<file path="config.mk">
export PLATFORM = ihp-sg13g2
export DESIGN_NAME = alu_issue_stage_flat
export DESIGN_NICKNAME = d
export VERILOG_FILES = /design/src/rtl/alu_issue_stage_if.sv /design/src/rtl/alu_issue_stage.sv /design/src/flat_wrapper.sv
export SDC_FILE = /design/constraint.sdc
export NUM_CORES = 1
export LEC_CHECK = 0
export BUFFER_PORTS_ARGS = -buffer_cell sg13g2_buf_2
export CAP_MARGIN = 5
export CELL_PAD_IN_SITES_DETAIL_PLACEMENT = 0
export CELL_PAD_IN_SITES_GLOBAL_PLACEMENT = 1
export CORE_ASPECT_RATIO = 0.8
export CORE_MARGIN = 25
export CORE_UTILIZATION = 41
export DETAILED_ROUTE_END_ITERATION = 6
export PLACE_DENSITY = 0.87
export SYNTH_ARGS = -nofsm -noshare
export SYNTH_HDL_FRONTEND = slang
export SYNTH_SLANG_ARGS = --single-unit
</file>
<file path="constraint.sdc">
create_clock -name clk -period 4.3 [get_ports clk]
set_input_delay 0.43 -clock clk [delete_from_list [all_inputs] [get_ports clk]]
set_output_delay 0.43 -clock clk [all_outputs]
set_load 0.03 [all_outputs]
</file>
<file path="src/rtl/alu_issue_stage_if.sv">
// Issue-stage bus: upstream instruction offer, writeback snoop, flush,
// and the held ALU entry presented downstream.
interface alu_issue_stage_if #(
  parameter int unsigned XLEN = 32,
  parameter int unsigned RA_W = 5
);
  logic            in_valid;
  logic            in_ready;
  logic [31:0]     instr;
  logic [XLEN-1:0] pc;
  logic [XLEN-1:0] rs1_data;
  logic [XLEN-1:0] rs2_data;
  logic            wb_en;
  logic [RA_W-1:0] wb_rd;
  logic [XLEN-1:0] wb_data;
  logic            flush;
  logic            out_ready;
  logic            out_valid;
  logic [3:0]      alu_ctl;
  logic [XLEN-1:0] alu_a;
  logic [XLEN-1:0] alu_b;
  logic [XLEN-1:0] store_data;
  logic [XLEN-1:0] pc_out;
  logic [RA_W-1:0] rd;
  logic            reg_write;
  logic            mem_read;
  logic            mem_write;
  logic            branch;
  logic            jump;
  logic            illegal;

  modport master (
    output in_valid, instr, pc, rs1_data, rs2_data, wb_en, wb_rd, wb_data,
           flush, out_ready,
    input  in_ready, out_valid, alu_ctl, alu_a, alu_b, store_data, pc_out, rd,
           reg_write, mem_read, mem_write, branch, jump, illegal
  );

  modport slave (
    input  in_valid, instr, pc, rs1_data, rs2_data, wb_en, wb_rd, wb_data,
           flush, out_ready,
    output in_ready, out_valid, alu_ctl, alu_a, alu_b, store_data, pc_out, rd,
           reg_write, mem_read, mem_write, branch, jump, illegal
  );
endinterface

</file>
<file path="src/rtl/alu_issue_stage.sv">
// RV32I decode/issue register ahead of the ALU: decodes ALU control and
// operands, holds them under valid/ready, and keeps register operands fresh.
module alu_issue_stage #(
  parameter int unsigned XLEN = 32,
  parameter int unsigned RA_W = 5
) (
  input logic              clk,
  input logic              rst,
  alu_issue_stage_if.slave bus
);
  localparam logic [3:0] CTL_AND = 4'd0,  CTL_OR   = 4'd1,  CTL_ADD  = 4'd2,
                         CTL_XOR = 4'd3,  CTL_SLL  = 4'd4,  CTL_SRL  = 4'd5,
                         CTL_SUB = 4'd6,  CTL_SLT  = 4'd7,  CTL_SGE  = 4'd8,
                         CTL_PA  = 4'd9,  CTL_PB   = 4'd10, CTL_EQ   = 4'd11,
                         CTL_NE  = 4'd12, CTL_SLTU = 4'd13, CTL_SGEU = 4'd14,
                         CTL_SRA = 4'd15;

  localparam logic [6:0] OPC_OP = 7'b0110011, OPC_OPIMM = 7'b0010011,
                         OPC_LUI = 7'b0110111, OPC_AUIPC = 7'b0010111,
                         OPC_LOAD = 7'b0000011, OPC_STORE = 7'b0100011,
                         OPC_BRANCH = 7'b1100011, OPC_JAL = 7'b1101111,
                         OPC_JALR = 7'b1100111;

  typedef struct packed {
    logic            valid;
    logic [3:0]      ctl;
    logic [XLEN-1:0] a;
    logic [XLEN-1:0] b;
    logic [XLEN-1:0] sd;
    logic [XLEN-1:0] pc;
    logic [RA_W-1:0] rd;
    logic [RA_W-1:0] rs1;
    logic [RA_W-1:0] rs2;
    logic            rw;
    logic            mr;
    logic            mw;
    logic            br;
    logic            jp;
    logic            il;
    logic            a_rs1;   // alu_a came from rs1 and tracks writebacks
    logic            b_rs2;   // alu_b came from rs2
    logic            sd_rs2;  // store_data came from rs2
  } entry_t;

  entry_t q, d;

  logic [6:0]      opcode;
  logic [2:0]      f3;
  logic [6:0]      f7;
  logic [RA_W-1:0] rs1f, rs2f, rdf;
  logic [XLEN-1:0] fwd1, fwd2, i_imm, s_imm, u_imm, shamt;
  logic            accept, consume;

  assign opcode = bus.instr[6:0];
  assign f3     = bus.instr[14:12];
  assign f7     = bus.instr[31:25];
  assign rdf    = RA_W'(bus.instr[11:7]);
  assign rs1f   = RA_W'(bus.instr[19:15]);
  assign rs2f   = RA_W'(bus.instr[24:20]);

  assign i_imm = XLEN'($signed(bus.instr[31:20]));
  assign s_imm = XLEN'($signed({bus.instr[31:25], bus.instr[11:7]}));
  assign u_imm = XLEN'({bus.instr[31:12], 12'h000});
  assign shamt = XLEN'(bus.instr[24:20]);

  // Capture-time bypass from the writeback port; x0 is never bypassed.
  assign fwd1 = (bus.wb_en && bus.wb_rd == rs1f && rs1f != '0) ? bus.wb_data : bus.rs1_data;
  assign fwd2 = (bus.wb_en && bus.wb_rd == rs2f && rs2f != '0) ? bus.wb_data : bus.rs2_data;

  assign bus.in_ready = !q.valid || bus.out_ready || bus.flush;
  assign accept       = bus.in_valid && bus.in_ready;
  assign consume      = q.valid && bus.out_ready;

  function automatic logic [3:0] arith_ctl(input logic [2:0] fn, input logic alt);
    case (fn)
      3'b000:  return alt ? CTL_SUB : CTL_ADD;
      3'b001:  return CTL_SLL;
      3'b010:  return CTL_SLT;
      3'b011:  return CTL_SLTU;
      3'b100:  return CTL_XOR;
      3'b101:  return alt ? CTL_SRA : CTL_SRL;
      3'b110:  return CTL_OR;
      default: return CTL_AND;
    endcase
  endfunction

  // Instruction decode into the next held entry.
  always_comb begin
    d       = '0;
    d.valid = 1'b1;
    d.pc    = bus.pc;
    d.rd    = rdf;
    d.rs1   = rs1f;
    d.rs2   = rs2f;
    case (opcode)
      OPC_OP: begin
        d.ctl = arith_ctl(f3, f7 == 7'h20);
        d.a = fwd1; d.a_rs1 = 1'b1;
        d.b = fwd2; d.b_rs2 = 1'b1;
        d.rw = 1'b1;
      end
      OPC_OPIMM: begin
        d.ctl = arith_ctl(f3, (f3 == 3'b101) && bus.instr[30]);
        d.a = fwd1; d.a_rs1 = 1'b1;
        d.b = (f3 == 3'b001 || f3 == 3'b101) ? shamt : i_imm;
        d.rw = 1'b1;
      end
      OPC_LUI: begin
        d.ctl = CTL_PB; d.b = u_imm; d.rw = 1'b1;
      end
      OPC_AUIPC: begin
        d.ctl = CTL_ADD; d.a = bus.pc; d.b = u_imm; d.rw = 1'b1;
      end
      OPC_LOAD: begin
        d.ctl = CTL_ADD; d.a = fwd1; d.a_rs1 = 1'b1; d.b = i_imm;
        d.mr = 1'b1; d.rw = 1'b1;
      end
      OPC_STORE: begin
        d.ctl = CTL_ADD; d.a = fwd1; d.a_rs1 = 1'b1; d.b = s_imm;
        d.sd = fwd2; d.sd_rs2 = 1'b1; d.mw = 1'b1; d.rd = '0;
      end
      OPC_BRANCH: begin
        d.rd = '0;
        d.a = fwd1; d.a_rs1 = 1'b1;
        d.b = fwd2; d.b_rs2 = 1'b1;
        d.br = 1'b1;
        case (f3)
          3'b000: d.ctl = CTL_EQ;
          3'b001: d.ctl = CTL_NE;
          3'b100: d.ctl = CTL_SLT;
          3'b101: d.ctl = CTL_SGE;
          3'b110: d.ctl = CTL_SLTU;
          3'b111: d.ctl = CTL_SGEU;
          default: begin
            d.ctl = CTL_PA; d.il = 1'b1; d.br = 1'b0;
            d.b = '0; d.b_rs2 = 1'b0;
          end
        endcase
      end
      OPC_JAL, OPC_JALR: begin
        d.ctl = CTL_ADD; d.a = bus.pc; d.b = XLEN'(32'd4);
        d.jp = 1'b1; d.rw = 1'b1;
      end
      default: begin
        d.ctl = CTL_PA; d.a = fwd1; d.a_rs1 = 1'b1; d.il = 1'b1;
      end
    endcase
    if (rdf == '0) d.rw = 1'b0;
  end

  // Held entry: flush beats accept, accept beats drain, stall refreshes operands.
  always_ff @(posedge clk or posedge rst) begin
    if (rst) begin
      q <= '0;
    end else if (bus.flush) begin
      q.valid <= 1'b0;
    end else if (accept) begin
      q <= d;
    end else if (consume) begin
      q.valid <= 1'b0;
    end else if (q.valid && bus.wb_en && bus.wb_rd != '0) begin
      if (q.a_rs1  && bus.wb_rd == q.rs1) q.a  <= bus.wb_data;
      if (q.b_rs2  && bus.wb_rd == q.rs2) q.b  <= bus.wb_data;
      if (q.sd_rs2 && bus.wb_rd == q.rs2) q.sd <= bus.wb_data;
    end
  end

  assign bus.out_valid  = q.valid;
  assign bus.alu_ctl    = q.ctl;
  assign bus.alu_a      = q.a;
  assign bus.alu_b      = q.b;
  assign bus.store_data = q.sd;
  assign bus.pc_out     = q.pc;
  assign bus.rd         = q.rd;
  assign bus.reg_write  = q.rw;
  assign bus.mem_read   = q.mr;
  assign bus.mem_write  = q.mw;
  assign bus.branch     = q.br;
  assign bus.jump       = q.jp;
  assign bus.illegal    = q.il;
endmodule

</file>
<file path="src/flat_wrapper.sv">
// flat-port wrapper written by rule: the top's interface ports become plain ports
module alu_issue_stage_flat 
#(
  parameter int unsigned XLEN = 32,
  parameter int unsigned RA_W = 5
)
  (clk, rst, bus_in_valid, bus_instr, bus_pc, bus_rs1_data, bus_rs2_data, bus_wb_en, bus_wb_rd, bus_wb_data, bus_flush, bus_out_ready, bus_in_ready, bus_out_valid, bus_alu_ctl, bus_alu_a, bus_alu_b, bus_store_data, bus_pc_out, bus_rd, bus_reg_write, bus_mem_read, bus_mem_write, bus_branch, bus_jump, bus_illegal);
  alu_issue_stage_if #(.XLEN(XLEN), .RA_W(RA_W)) bus_i ();
  input logic clk;
  input logic rst;
  input wire logic [$bits(bus_i.in_valid)-1:0] bus_in_valid;
  input wire logic [$bits(bus_i.instr)-1:0] bus_instr;
  input wire logic [$bits(bus_i.pc)-1:0] bus_pc;
  input wire logic [$bits(bus_i.rs1_data)-1:0] bus_rs1_data;
  input wire logic [$bits(bus_i.rs2_data)-1:0] bus_rs2_data;
  input wire logic [$bits(bus_i.wb_en)-1:0] bus_wb_en;
  input wire logic [$bits(bus_i.wb_rd)-1:0] bus_wb_rd;
  input wire logic [$bits(bus_i.wb_data)-1:0] bus_wb_data;
  input wire logic [$bits(bus_i.flush)-1:0] bus_flush;
  input wire logic [$bits(bus_i.out_ready)-1:0] bus_out_ready;
  output wire logic [$bits(bus_i.in_ready)-1:0] bus_in_ready;
  output wire logic [$bits(bus_i.out_valid)-1:0] bus_out_valid;
  output wire logic [$bits(bus_i.alu_ctl)-1:0] bus_alu_ctl;
  output wire logic [$bits(bus_i.alu_a)-1:0] bus_alu_a;
  output wire logic [$bits(bus_i.alu_b)-1:0] bus_alu_b;
  output wire logic [$bits(bus_i.store_data)-1:0] bus_store_data;
  output wire logic [$bits(bus_i.pc_out)-1:0] bus_pc_out;
  output wire logic [$bits(bus_i.rd)-1:0] bus_rd;
  output wire logic [$bits(bus_i.reg_write)-1:0] bus_reg_write;
  output wire logic [$bits(bus_i.mem_read)-1:0] bus_mem_read;
  output wire logic [$bits(bus_i.mem_write)-1:0] bus_mem_write;
  output wire logic [$bits(bus_i.branch)-1:0] bus_branch;
  output wire logic [$bits(bus_i.jump)-1:0] bus_jump;
  output wire logic [$bits(bus_i.illegal)-1:0] bus_illegal;
  assign bus_i.in_valid = bus_in_valid;
  assign bus_i.instr = bus_instr;
  assign bus_i.pc = bus_pc;
  assign bus_i.rs1_data = bus_rs1_data;
  assign bus_i.rs2_data = bus_rs2_data;
  assign bus_i.wb_en = bus_wb_en;
  assign bus_i.wb_rd = bus_wb_rd;
  assign bus_i.wb_data = bus_wb_data;
  assign bus_i.flush = bus_flush;
  assign bus_i.out_ready = bus_out_ready;
  assign bus_in_ready = bus_i.in_ready;
  assign bus_out_valid = bus_i.out_valid;
  assign bus_alu_ctl = bus_i.alu_ctl;
  assign bus_alu_a = bus_i.alu_a;
  assign bus_alu_b = bus_i.alu_b;
  assign bus_store_data = bus_i.store_data;
  assign bus_pc_out = bus_i.pc_out;
  assign bus_rd = bus_i.rd;
  assign bus_reg_write = bus_i.reg_write;
  assign bus_mem_read = bus_i.mem_read;
  assign bus_mem_write = bus_i.mem_write;
  assign bus_branch = bus_i.branch;
  assign bus_jump = bus_i.jump;
  assign bus_illegal = bus_i.illegal;
  alu_issue_stage #(.XLEN(XLEN), .RA_W(RA_W)) u_core (.clk(clk), .rst(rst), .bus(bus_i));
endmodule
</file>
==> results of run 1 <==
power breakdown:
part           switching, mW  internal, mW
Sequential            0.0859          2.28
Combinational          0.555         0.309
Clock                  0.514          1.11
cell type report:
cell class	count	share of cell area (%)
Multi-Input combinational cell	631	35.46
Inverter	18	0.4866
Clock inverter	4	0.1081
Clock buffer	49	7.470
Sequential cell	156	37.96
Timing Repair Buffer	435	18.52
layer usage:
layer   part of all wire [%]  GRT usage (%)  vias up  wire length [µm]
Metal4                   3.2         0.1521        0              1651
Metal5                     0              0        -                 0
Metal1                     -              -     4202                 -
Metal3                    47          17.69      237             24770
Metal2                    50          24.10     4179             25900
cell families (layout without fill, tap and decap cells):
family	after synthesis	after routing	synth area share, %
AND/OR/NAND/NOR	254	254	13.15
buffers and inverters	247	506	12.99
XOR/XNOR	18	18	1.538
AO/OA/AOI/OAI	255	255	16.22
multiplexers	104	104	11.12
flip-flops	156	156	44.99
sequential cells by signal, summed over array words and instances, names as in the netlist:
signal,flops
u_core.bus.alu_b,32
u_core.bus.mem_read,1
u_core.bus.mem_write,1
u_core.bus.illegal,1
u_core.bus.pc_out,32
u_core.bus.jump,1
u_core.bus.reg_write,1
u_core.bus.rd,5
u_core.bus.store_data,32
u_core.bus.out_valid,1
u_core.q,12
u_core.bus.alu_a,32
u_core.bus.alu_ctl,4
u_core.bus.branch,1
through the flow:
step	hold WS (ns)	setup slack (ns)	area, µm²	power (mW)
CTS	0.2198	2.326	20130	4.863
detailed placement	0.2755	1.997	18610	3.250
global placement	0.2713	2.027	18610	3.236
global route	0.1957	2.128	20130	5.011
floorplan	0.2604	1.006	16990	2.966
finish	0.2476	2.307	20130	4.855
worst max path at each step:
stage                                      from                          endpoint
2_1_floorplan                               rst   u_core.bus.alu_a[0]$_DFFE_PP0P_
3_3_place_gp                       bus_wb_rd[3]   u_core.bus.alu_a[4]$_DFFE_PP0P_
3_5_place_dp                      bus_instr[16]  u_core.bus.alu_a[28]$_DFFE_PP0P_
4_1_cts        u_core.bus.out_valid$_DFFE_PP0P_  u_core.bus.alu_b[10]$_DFFE_PP0P_
5_1_grt        u_core.bus.out_valid$_DFFE_PP0P_   u_core.bus.alu_b[2]$_DFFE_PP0P_
6_report       u_core.bus.out_valid$_DFFE_PP0P_   u_core.bus.alu_b[0]$_DFFE_PP0P_
placed cells by master (no fill, tap or decap), types with 2 or more instances in the layout:
cell type and count:
nor3_1 52, or2_1 3, nor2b_1 5, nand4_1 4, buf_2 315, nor4_2 2
a22oi_1 43, buf_1 120, mux2_1 103, a21oi_1 8, o21ai_1 135, inv_1 22
a221oi_1 62, nor4_1 6, buf_16 16, nor2_1 27, nand3_1 16, xor2_1 10
dfrbpq_1 156, nand2b_1 10, nand2_1 93, xnor2_1 8, a21o_1 6, nor2b_2 2
buf_8 33, nor2_2 3, and3_1 4, and2_1 11, nand3b_1 5, and4_1 10
worst max-delay path, cell delays in order (launching register included):
cell      delay (ns)
dfrbpq_1        0.20
nand2b_1        0.08
o21ai_1         0.26
buf_1           0.24
buf_1           0.23
o21ai_1         0.12
nand2_1         0.17
buf_1           0.22
buf_1           0.21
nand2_1         0.09
o21ai_1         0.04
==> out/qor.csv, run 1 <==
stage;metric;value;unit
timing;Tightest Pin Transition;0.6226;ns
layout;flip-flop and latch area;7642;µm²
timing;fin crit share;46.35;%
layout;area grow syn2layout;18.52;%
timing;setup TNS;0;ns
clock_network;clock-pin slew on the worst setup and hold paths;0.03;ns
timing;Final min period;1.993;ns
worst_hold_path;Hold Path End;u_core.bus.pc_out[5]$_DFFE_PP0P_;
timing;Post-Route Skew;0.01754;ns
timing;endpoints failing hold;0;
synthesis;dominant cell type by area after synthesis;dfrbpq_1;
synthesis;post-synth cell types;34;
synthesis;Mapped Cells;1034;
timing;fmax;0.5017;GHz
die;row count;47;
layout;Finished Layout Cells;1293;
worst_hold_path;hold path cells;2;
run_status;violated checks;max-fanout violations;
pwr;Peak supply drop;6808;µV
clock_network;post-cts sizing count;0;
clock_network;Skew-Pair Late Insertion Delay;0.38;ns
worst_setup_path;R2R setup slack;2.31;ns
die;die area;64420;µm²
synthesis;synthesized flop and latch total;156;
layout;# nets final;1462;
timing;endpoints failing setup;0;
clock_network;CTS tree;built;
worst_setup_path;Worst R2R Start;u_core.bus.out_valid$_DFFE_PP0P_;
routing;Antenna Nets Post-Route;0;
grt;initial antenna violation count;0;
layout;Fillers;2328;
routing;via count;8618;
run_status;run status;finished with violations;
worst_setup_path;path depth of the worst reg2reg path;10;
routing;# DRC;0;
clock_network;setup bufs post-CTS;0;
synthesis;Post-Syn Area;16990;µm²
clock_network;# hold bufs at CTS;0;
routing;drt initial violations;632;
placement;Final HPWL DP;43.15;mm
worst_setup_path;crit start category;flip-flop;
clock_network;Root Buffer;buf_8;
grt;total track usage;10.34;%
routing;Pre-antenna DRT Iters;5;
layout;Util after Layout;49.92;%
grt;largest net degree at the start of global routing;17;
synthesis;most common library cells after synthesis;173 x buf_1, 156 x dfrbpq_1, 135 x o21ai_1, 103 x mux2_1, 93 x nand2_1;
die;IO Count;316;
layout;area of the multi-input gates;7140;µm²
grt;number of global-route vias before repair;8991;
die;Die Wd;277.6;µm
worst_setup_path;CP Max Fanout;8;
layout;Ant. Diodes;0;
worst_setup_path;crit path kind;reg2reg;
placement;gp weighted congestion;0.6176;
timing;unrepaired setup endpoints after global routing;false;
worst_hold_path;hold crit path type;in2reg;
placement;port buffer count;315;
routing;vias per cell;6.665;
routing;Routed WL;52.33;mm
routing;Avg WL per Cell;40.47;µm
grt;first-pass GRT wire length;73.69;mm
run;Max-Cap Viols;0;
synthesis;share of Yosys cell area claimed by the top area cell type;44.99;%
worst_setup_path;data required time at the worst endpoint;4.54;ns
pwr;PwrDens;241.1;nW/µm²
grt;total global routing overflow;0;
synthesis;ranking of synthesized cells by area;dfrbpq_1 45%, mux2_1 11%, buf_1 7.4%, o21ai_1 7.2%, a221oi_1 5.3%;
synthesis;yosys warns;1;
worst_setup_path;CP Capture Type;flip-flop;
synthesis;most numerous cell in the Yosys netlist;buf_1;
synthesis;Mean Syn Cell Area;16.43;µm²
timing;max-fanout violation count;1;
die;area of the core;40340;µm²
synthesis;post-synthesis sequential area ratio;44.99;%
clock_network;clock sink total;156;
die;Initial Util;42.12;%
placement;Placed Cells;1240;
pwr;leak pwr;1395;nW
worst_setup_path;CP arrival;2.23;ns
synthesis;Syn Nets;1205;
clock_network;H-Tree Level Count;5;
worst_setup_path;end of the worst register-to-register path;u_core.bus.alu_b[0]$_DFFE_PP0P_;
timing;Slew HR;75.17;%
timing;fin. max-slew vios;0;
worst_hold_path;hold_sp;bus_pc[5];
clock_network;maximum clock path buffer count;3;
synthesis;ys flop type;dfrbpq_1;
die;Die H;232.1;µm
die;tap cell count;0;
clock_network;CTS buffer count;49;
layout;share of cells above drive strength 1;28.85;%
Power figures use the tool's default switching activity.
==> run 2, diff against run 1 <==
ABC_AREA = 1   (was not set)
CORE_UTILIZATION = 40   (was 41)
clock period = 1.84 ns   (was 4.3 ns; I/O delays follow)
==> run 2 against run 1 <==
  * The run still ends with max-fanout violations unresolved
  * Synthesized cell count is 45% higher
  * Clock-buffer cell count stayed put
  * First-iteration DRC count is 19% lower
  * Routed wire length is 13% higher
  * Via count is 23% higher
  * Sequential share of layout area is 4.7 points lower
  * Combinational power grew to 2.7 times the previous value
  * Largest power group unchanged
==> out/qor.csv, run 2 <==
stage;metric;value;unit;change
run_status;run status;finished with violations;;
run_status;violated checks;max-fanout violations;;
die;area of the core;45540;µm²;+13%
die;row count;50;;+6.4%
routing;# DRC;0;;unchanged
synthesis;share of Yosys cell area claimed by the top area cell type;40.95;%;-4.0 points
routing;Antenna Nets Post-Route;0;;unchanged
placement;gp weighted congestion;0.5947;;-3.7%
clock_network;Root Buffer;buf_8;;
worst_setup_path;Worst R2R Start;u_core.q[9]$_DFFE_PP0P_;;
synthesis;yosys warns;1;;unchanged
timing;fin crit share;83.64;%;+37 points
die;IO Count;316;;unchanged
layout;# nets final;1999;;+37%
pwr;Pwr Total;11.74;mW;+140%
worst_setup_path;crit start category;flip-flop;;
synthesis;most common library cells after synthesis;271 x nor2_1, 267 x nand2_1, 175 x nand3_1, 170 x buf_1, 156 x dfrbpq_1;;
run;Max-Cap Viols;0;;unchanged
grt;initial antenna violation count;0;;unchanged
placement;Final HPWL DP;49.27;mm;+14%
placement;DP Worst Slack;0.08066;ns;-1.916 ns
clock_network;Skew-Pair Late Insertion Delay;0.38;ns;about the same
synthesis;Post-Syn Area;18660;µm²;+9.8%
synthesis;dominant cell type by area after synthesis;dfrbpq_1;;
worst_setup_path;CP Max Fanout;8;;unchanged
grt;number of global-route vias before repair;10920;;+21%
timing;unrepaired setup endpoints after global routing;false;;
layout;share of cells above drive strength 1;23.06;%;-5.8 points
worst_hold_path;hold crit path type;in2reg;;
synthesis;ys flop type;dfrbpq_1;;
timing;Final min period;1.539;ns;-0.4542 ns
synthesis;Mean Syn Cell Area;12.48;µm²;-24%
die;Initial Util;40.98;%;-1.1 points
timing;max-fanout violation count;1;;unchanged
routing;via count;10610;;+23%
timing;fmax;0.6498;GHz;+30%
layout;leading cell type in the layout, fill and taps excluded;buf_2;;
synthesis;Syn Nets;1666;;+38%
grt;total track usage;10.67;%;+0.33 points
routing;Routed WL;59.21;mm;+13%
timing;Setup WS post-layout;0.3010;ns;-2.006 ns
pwr;PwrDens;511.3;nW/µm²;+110%
routing;Avg WL per Cell;32.35;µm;-20%
routing;drt initial violations;514;;-19%
die;Die H;243.2;µm;+4.8%
layout;Finished Layout Cells;1830;;+42%
synthesis;post-synthesis sequential area ratio;40.95;%;-4.0 points
timing;Tightest Pin Transition;0.5372;ns;-0.08540 ns
die;Die Wd;291.5;µm;+5.0%
worst_setup_path;CP Capture Type;flip-flop;;
synthesis;ranking of synthesized cells by area;dfrbpq_1 41%, nor2_1 11%, nand2_1 10%, nand3_1 8.5%, buf_1 6.6%;;
timing;Post-Route Skew;0.01771;ns;+0.0001740 ns
clock_network;CTS tree;built;;
layout;final instance area;22960;µm²;+14%
clock_network;H-Tree Level Count;5;;unchanged
layout;area of the multi-input gates;8185;µm²;+15%
synthesis;synthesized flop and latch total;156;;unchanged
pwr;leak pwr;1537;nW;+10%
clock_network;clock sink total;156;;unchanged
layout;flip-flop and latch area;7642;µm²;unchanged
die;die area;70890;µm²;+10%
clock_network;post-cts sizing count;0;;unchanged
pwr;Peak supply drop;9229;µV;+36%
timing;endpoints failing hold;0;;unchanged
routing;Pre-antenna DRT Iters;5;;unchanged
worst_hold_path;hold_sp;bus_pc[29];;
routing;Metal2 wire length;28.32;mm;+9.3%
worst_setup_path;crit path kind;reg2reg;;
timing;setup TNS;0;ns;unchanged
routing;DR WL Metal3;28.94;mm;+17%
worst_setup_path;CP arrival;1.77;ns;-0.46 ns
layout;most frequent cells in the layout;337 x buf_2, 271 x nor2_1, 267 x nand2_1;;
layout;Fillers;2774;;+19%
clock_network;clock-pin slew on the worst setup and hold paths;0.03;ns;about the same
die;tap cell count;0;;unchanged
synthesis;Mapped Cells;1495;;+45%
worst_setup_path;CP startpoint;u_core.q[9]$_DFFE_PP0P_;;
clock_network;setup bufs post-CTS;0;;unchanged
grt;largest net degree at the start of global routing;17;;unchanged
routing;WL Metal4;1.832;mm;+11%
timing;endpoints failing setup;0;;unchanged
timing;Slew HR;78.58;%;+3.4 points
clock_network;CTS buffer count;49;;unchanged
placement;Area after DPL;20950;µm²;+13%
timing;fin. max-slew vios;0;;unchanged
worst_setup_path;data required time at the worst endpoint;2.07;ns;-2.47 ns
synthesis;most numerous cell in the Yosys netlist;nor2_1;;
placement;Placed Cells;1747;;+41%
routing;Top Metal Used;Metal5;;
placement;port buffer count;315;;unchanged
layout;Ant. Diodes;0;;unchanged
grt;total global routing overflow;0;;unchanged
clock_network;maximum clock path buffer count;3;;unchanged
layout;area grow syn2layout;23.04;%;
grt;first-pass GRT wire length;83.91;mm;+14%
synthesis;post-synth cell types;32;;-5.9%
routing;vias per cell;5.799;;-13%
run 2: logic make-up after synthesis:
kind of cell	Yosys count	synth area share (%)
flops	156	40.95
buf+inv	381	15.19
compound gates	168	8.506
mux	33	3.209
simple gates	747	31.37
xor+xnor	10	0.7778
run 2: where the power goes:
part	internal [mW]	total (mW)	switching, mW
sequential	5.36	5.61	0.254
combinational	0.811	2.29	1.48
clock	2.59	3.84	1.25
run 2: final cells by class:
type / count / area share, %
Clock buffer: 49 / 6.551
Clock inverter: 4 / 0.09482
Inverter: 154 / 3.769
Multi-Input combinational cell: 958 / 35.65
Sequential cell: 156 / 33.28
Timing Repair Buffer: 509 / 20.66
run 2: worst max-delay path, stage by stage (launching register included):
cell and delay [ns]:
dfrbpq_1 0.19, xor2_1 0.11, nor4_1 0.24, nand3_1 0.15, nand2_1 0.06, nand2_1 0.24
inv_4 0.10, buf_1 0.19, nor2_1 0.06, a21oi_1 0.07
run 2: stage by stage:
step / hold slack (ns) / util, %
finish: 0.02183 / 50.42
global route: 0.0002656 / 50.42
CTS: 0.0004147 / 50.35
detailed placement: 0.2845 / 45.99
global placement: 0.2807 / 45.99
floorplan: 0.2640 / -
run 2: timing repair:
item | 4_1_cts | 5_1_grt
hold buffers | 28 | 2
hold endpoints to repair | 28 | 2
endpoints found under the setup margin | 0 | 0
run 2: final timing paths:
| check | endpoint | slack [ns] | depth (start not counted) |
|---|---|---|---|
| worst max register to register | u_core.bus.alu_b[27]$_DFFE_PP0P_ | 0.30 | 9 |
| worst min-delay path | u_core.bus.pc_out[29]$_DFFE_PP0P_ | 0.02 | 2 |
| min in group asynchronous | u_core.bus.branch$_DFFE_PP0P_ | 0.23 | 3 |
| max in group asynchronous | u_core.bus.alu_b[26]$_DFFE_PP0P_ | 1.11 | 5 |
| worst min register to register | u_core.bus.rd[0]$_DFFE_PP0P_ | 0.29 | 2 |
| worst max-delay path | u_core.bus.alu_b[27]$_DFFE_PP0P_ | 0.30 | 9 |
run 2: metal layers:
metal | GRT usage, % | up-vias
Metal3 | 18.95 | 289
Metal2 | 23.96 | 4922
Metal4 | 0.1718 | 10
Metal5 | 0.05812 | -
Metal1 | - | 5391
==> run 3, diff against run 2 <==
CORE_UTILIZATION = 36   (was 40)
PLACE_DENSITY = 0.83   (was 0.87)
clock period = 1.35 ns   (was 1.84 ns; I/O delays follow)
==> run 3 against run 2 <==
  * The flow still finishes with violations (max-fanout violations)
  * Worst setup slack lost 0.26 ns
  * Maximum frequency increased by 17%
  * Sequential power rose by 37%
  * Clock power up 35%
  * Combinational power rose by 49%
  * Final cell count is 5.4% higher
  * First-iteration DRC count rose by 14%
==> out/qor.csv, run 3 (synthesis results as in run 2) <==
stage;metric;value;unit;change
routing;drt initial violations;586;;+14%
die;tap cell count;0;;unchanged
routing;Routed WL;61.87;mm;+4.5%
routing;vias per cell;5.712;;-1.5%
timing;endpoints failing hold;0;;unchanged
timing;fin crit share;97.13;%;+13 points
placement;Final HPWL DP;51.53;mm;+4.6%
routing;Antenna Nets Post-Route;0;;unchanged
worst_setup_path;crit start category;flip-flop;;
pwr;leak pwr;1776;nW;+16%
timing;unrepaired setup endpoints after global routing;true;;
timing;max-fanout violation count;1;;unchanged
worst_setup_path;slowest CP cell;dfrbpq_1;;
run_status;run status;finished with violations;;
timing;Final min period;1.311;ns;-0.2278 ns
clock_network;Skew-Pair Late Insertion Delay;0.38;ns;about the same
worst_setup_path;Worst R2R Start;u_core.bus.out_valid$_DFFE_PP0P_;;
grt;total track usage;10.28;%;-0.39 points
layout;Ant. Diodes;0;;unchanged
placement;gp weighted congestion;0.6012;;+1.1%
routing;via count;11010;;+3.8%
placement;port buffer count;315;;unchanged
grt;first-pass GRT wire length;89.22;mm;+6.3%
clock_network;Root Buffer;buf_8;;
worst_setup_path;CP Capture Type;flip-flop;;
grt;number of global-route vias before repair;11560;;+5.9%
run;Max-Cap Viols;0;;unchanged
die;Die Wd;304.6;µm;+4.5%
timing;Tightest Pin Transition;0.2567;ns;-0.2805 ns
layout;most frequent cells in the layout;343 x buf_2, 263 x nand2_1, 222 x nor2_1;;
worst_setup_path;delay-heaviest family, CP;buffers and inverters;;
clock_network;H-Tree Level Count;5;;unchanged
die;Die H;253.6;µm;+4.3%
routing;# DRC;0;;unchanged
timing;Post-Route Skew;0.007814;ns;-0.009896 ns
clock_network;CTS tree;built;;
worst_setup_path;Slowest Stage Delay on Critical Path;0.18;ns;-0.06 ns
worst_setup_path;R2R setup slack;0.04;ns;-0.26 ns
worst_setup_path;end of the worst register-to-register path;u_core.bus.alu_a[7]$_DFFE_PP0P_;;
worst_setup_path;CP Max Fanout;5;;-3
worst_setup_path;WP buf/inv;6;;+4
worst_setup_path;CP startpoint;u_core.bus.out_valid$_DFFE_PP0P_;;
placement;Placed Cells;1834;;+5.0%
die;IO Count;316;;unchanged
timing;endpoints failing setup;0;;unchanged
pwr;Peak supply drop;10640;µV;+15%
routing;Pre-antenna DRT Iters;4;;-1
timing;Hold WS;0.02082;ns;-0.001015 ns
layout;Finished Layout Cells;1928;;+5.4%
layout;leading cell type in the layout, fill and taps excluded;buf_2;;
layout;area grow syn2layout;36.29;%;
die;die area;77250;µm²;+9.0%
timing;setup TNS;0;ns;unchanged
grt;largest net degree at the start of global routing;17;;unchanged
die;area of the core;50870;µm²;+12%
grt;initial antenna violation count;0;;unchanged
timing;fin. max-slew vios;0;;unchanged
timing;Setup WS post-layout;0.03881;ns;-0.2622 ns
die;Initial Util;36.68;%;-4.3 points
worst_hold_path;hold crit path type;in2async;;
placement;Area after DPL;22550;µm²;+7.7%
worst_setup_path;CP arrival;1.56;ns;-0.21 ns
run_status;violated checks;max-fanout violations;;
die;row count;53;;+6.0%
worst_setup_path;critical-path cell list;nand3b_1 > buf_1 > inv_1 > o21ai_1 > o21ai_1 > buf_2 > nand2_2 > buf_8 > buf_8 > buf_8 > nor2_2 > a21oi_1;;
clock_network;clock sink total;156;;unchanged
pwr;PwrDens;639.2;nW/µm²;+25%
clock_network;clock-pin slew on the worst setup and hold paths;0.03;ns;about the same
timing;fmax;0.7627;GHz;+17%
placement;DP Worst Slack;-0.1340;ns;-0.2147 ns
clock_network;maximum clock path buffer count;3;;unchanged
worst_setup_path;data required time at the worst endpoint;1.60;ns;-0.47 ns
layout;final instance area;25430;µm²;+11%
worst_setup_path;path depth of the worst reg2reg path;12;;+3
layout;share of cells above drive strength 1;29.82;%;+6.8 points
clock_network;CTS buffer count;49;;unchanged
timing;Slew HR;89.76;%;+11 points
grt;total global routing overflow;0;;unchanged
worst_setup_path;Worst path most repeated cell;buf_8;;
worst_setup_path;crit path kind;reg2reg;;
layout;# nets final;2097;;+4.9%
routing;Avg WL per Cell;32.09;µm;-0.81%
run 3: changes by cell type in the layout (fill, tap and decap cells not counted), moves of 2 or more:
cell and delta:
a21oi_2 +14, dlygate4sd3_1 +7, buf_1 +5, nor2_1 -49
inv_8 +2, nand2_1 -4, buf_8 +43, inv_4 -2
buf_16 +13, a21oi_1 -14, buf_2 +6, buf_4 +23
nor2_2 +49, nand2_2 +4
run 3: power by group:
group          internal (mW)  switching (mW)
logic                   1.32            2.09
clock network           3.52            1.65
registers               7.31           0.363
total                   12.2            4.10
run 3: worst reg2reg max path, delay by kind of cell, from the launching register on:
kind            cells  stage delay [ns]
compound gates      3             0.22
buf+inv             6             0.54
flops               1             0.18
simple gates        3             0.25
run 3: timing repair:
item,CTS,global route
setup buffers,1,3
pin swaps,1,13
gates cloned,0,0
gates resized for setup,12,100
endpoints found under the hold margin,45,0
hold buffers,38,0
setup endpoints to repair,46,119
run 3: worst max-delay path by stage:
| stage | endpoint | slack (ns) | depth (start not counted) |
|---|---|---|---|
| floorplan | u_core.bus.alu_b[12]$_DFFE_PP0P_ | 0.08 | 11 |
| global route | u_core.bus.alu_b[7]$_DFFE_PP0P_ | -0.03 | 11 |
| finish | u_core.bus.alu_a[7]$_DFFE_PP0P_ | 0.04 | 12 |
| global placement | u_core.bus.alu_b[7]$_DFFE_PP0P_ | -0.12 | 10 |
| CTS | u_core.bus.alu_a[21]$_DFFE_PP0P_ | 0.002 | 10 |
| detailed placement | u_core.bus.alu_b[5]$_DFFE_PP0P_ | -0.13 | 10 |
run 3: final cells by class:
class	instances	area [µm²]
fill	3055	25440
clock inverter	4	21.77
multi-input combinational	958	8457
sequential	156	7642
timing repair buffer	607	6900
inverter	154	907.2
clock buffer	49	1504
run 3: metrics by stage:
| stage | total power [mW] | utilization (%) |
|---|---|---|
| 2_1_floorplan | 9.641 | - |
| 6_report | 16.26 | 49.99 |
| 3_3_place_gp | 10.88 | 44.33 |
| 3_5_place_dp | 10.92 | 44.33 |
| 4_1_cts | 16.19 | 48.67 |
| 5_1_grt | 16.87 | 49.99 |
run 3: layer usage:
metal / track usage, % / wire, µm / share of wire (%)
Metal4: 0.4344 / 1985 / 3.2
Metal2: 23.08 / 29890 / 48
Metal3: 18.09 / 30000 / 48
Metal5: 0 / 0 / 0
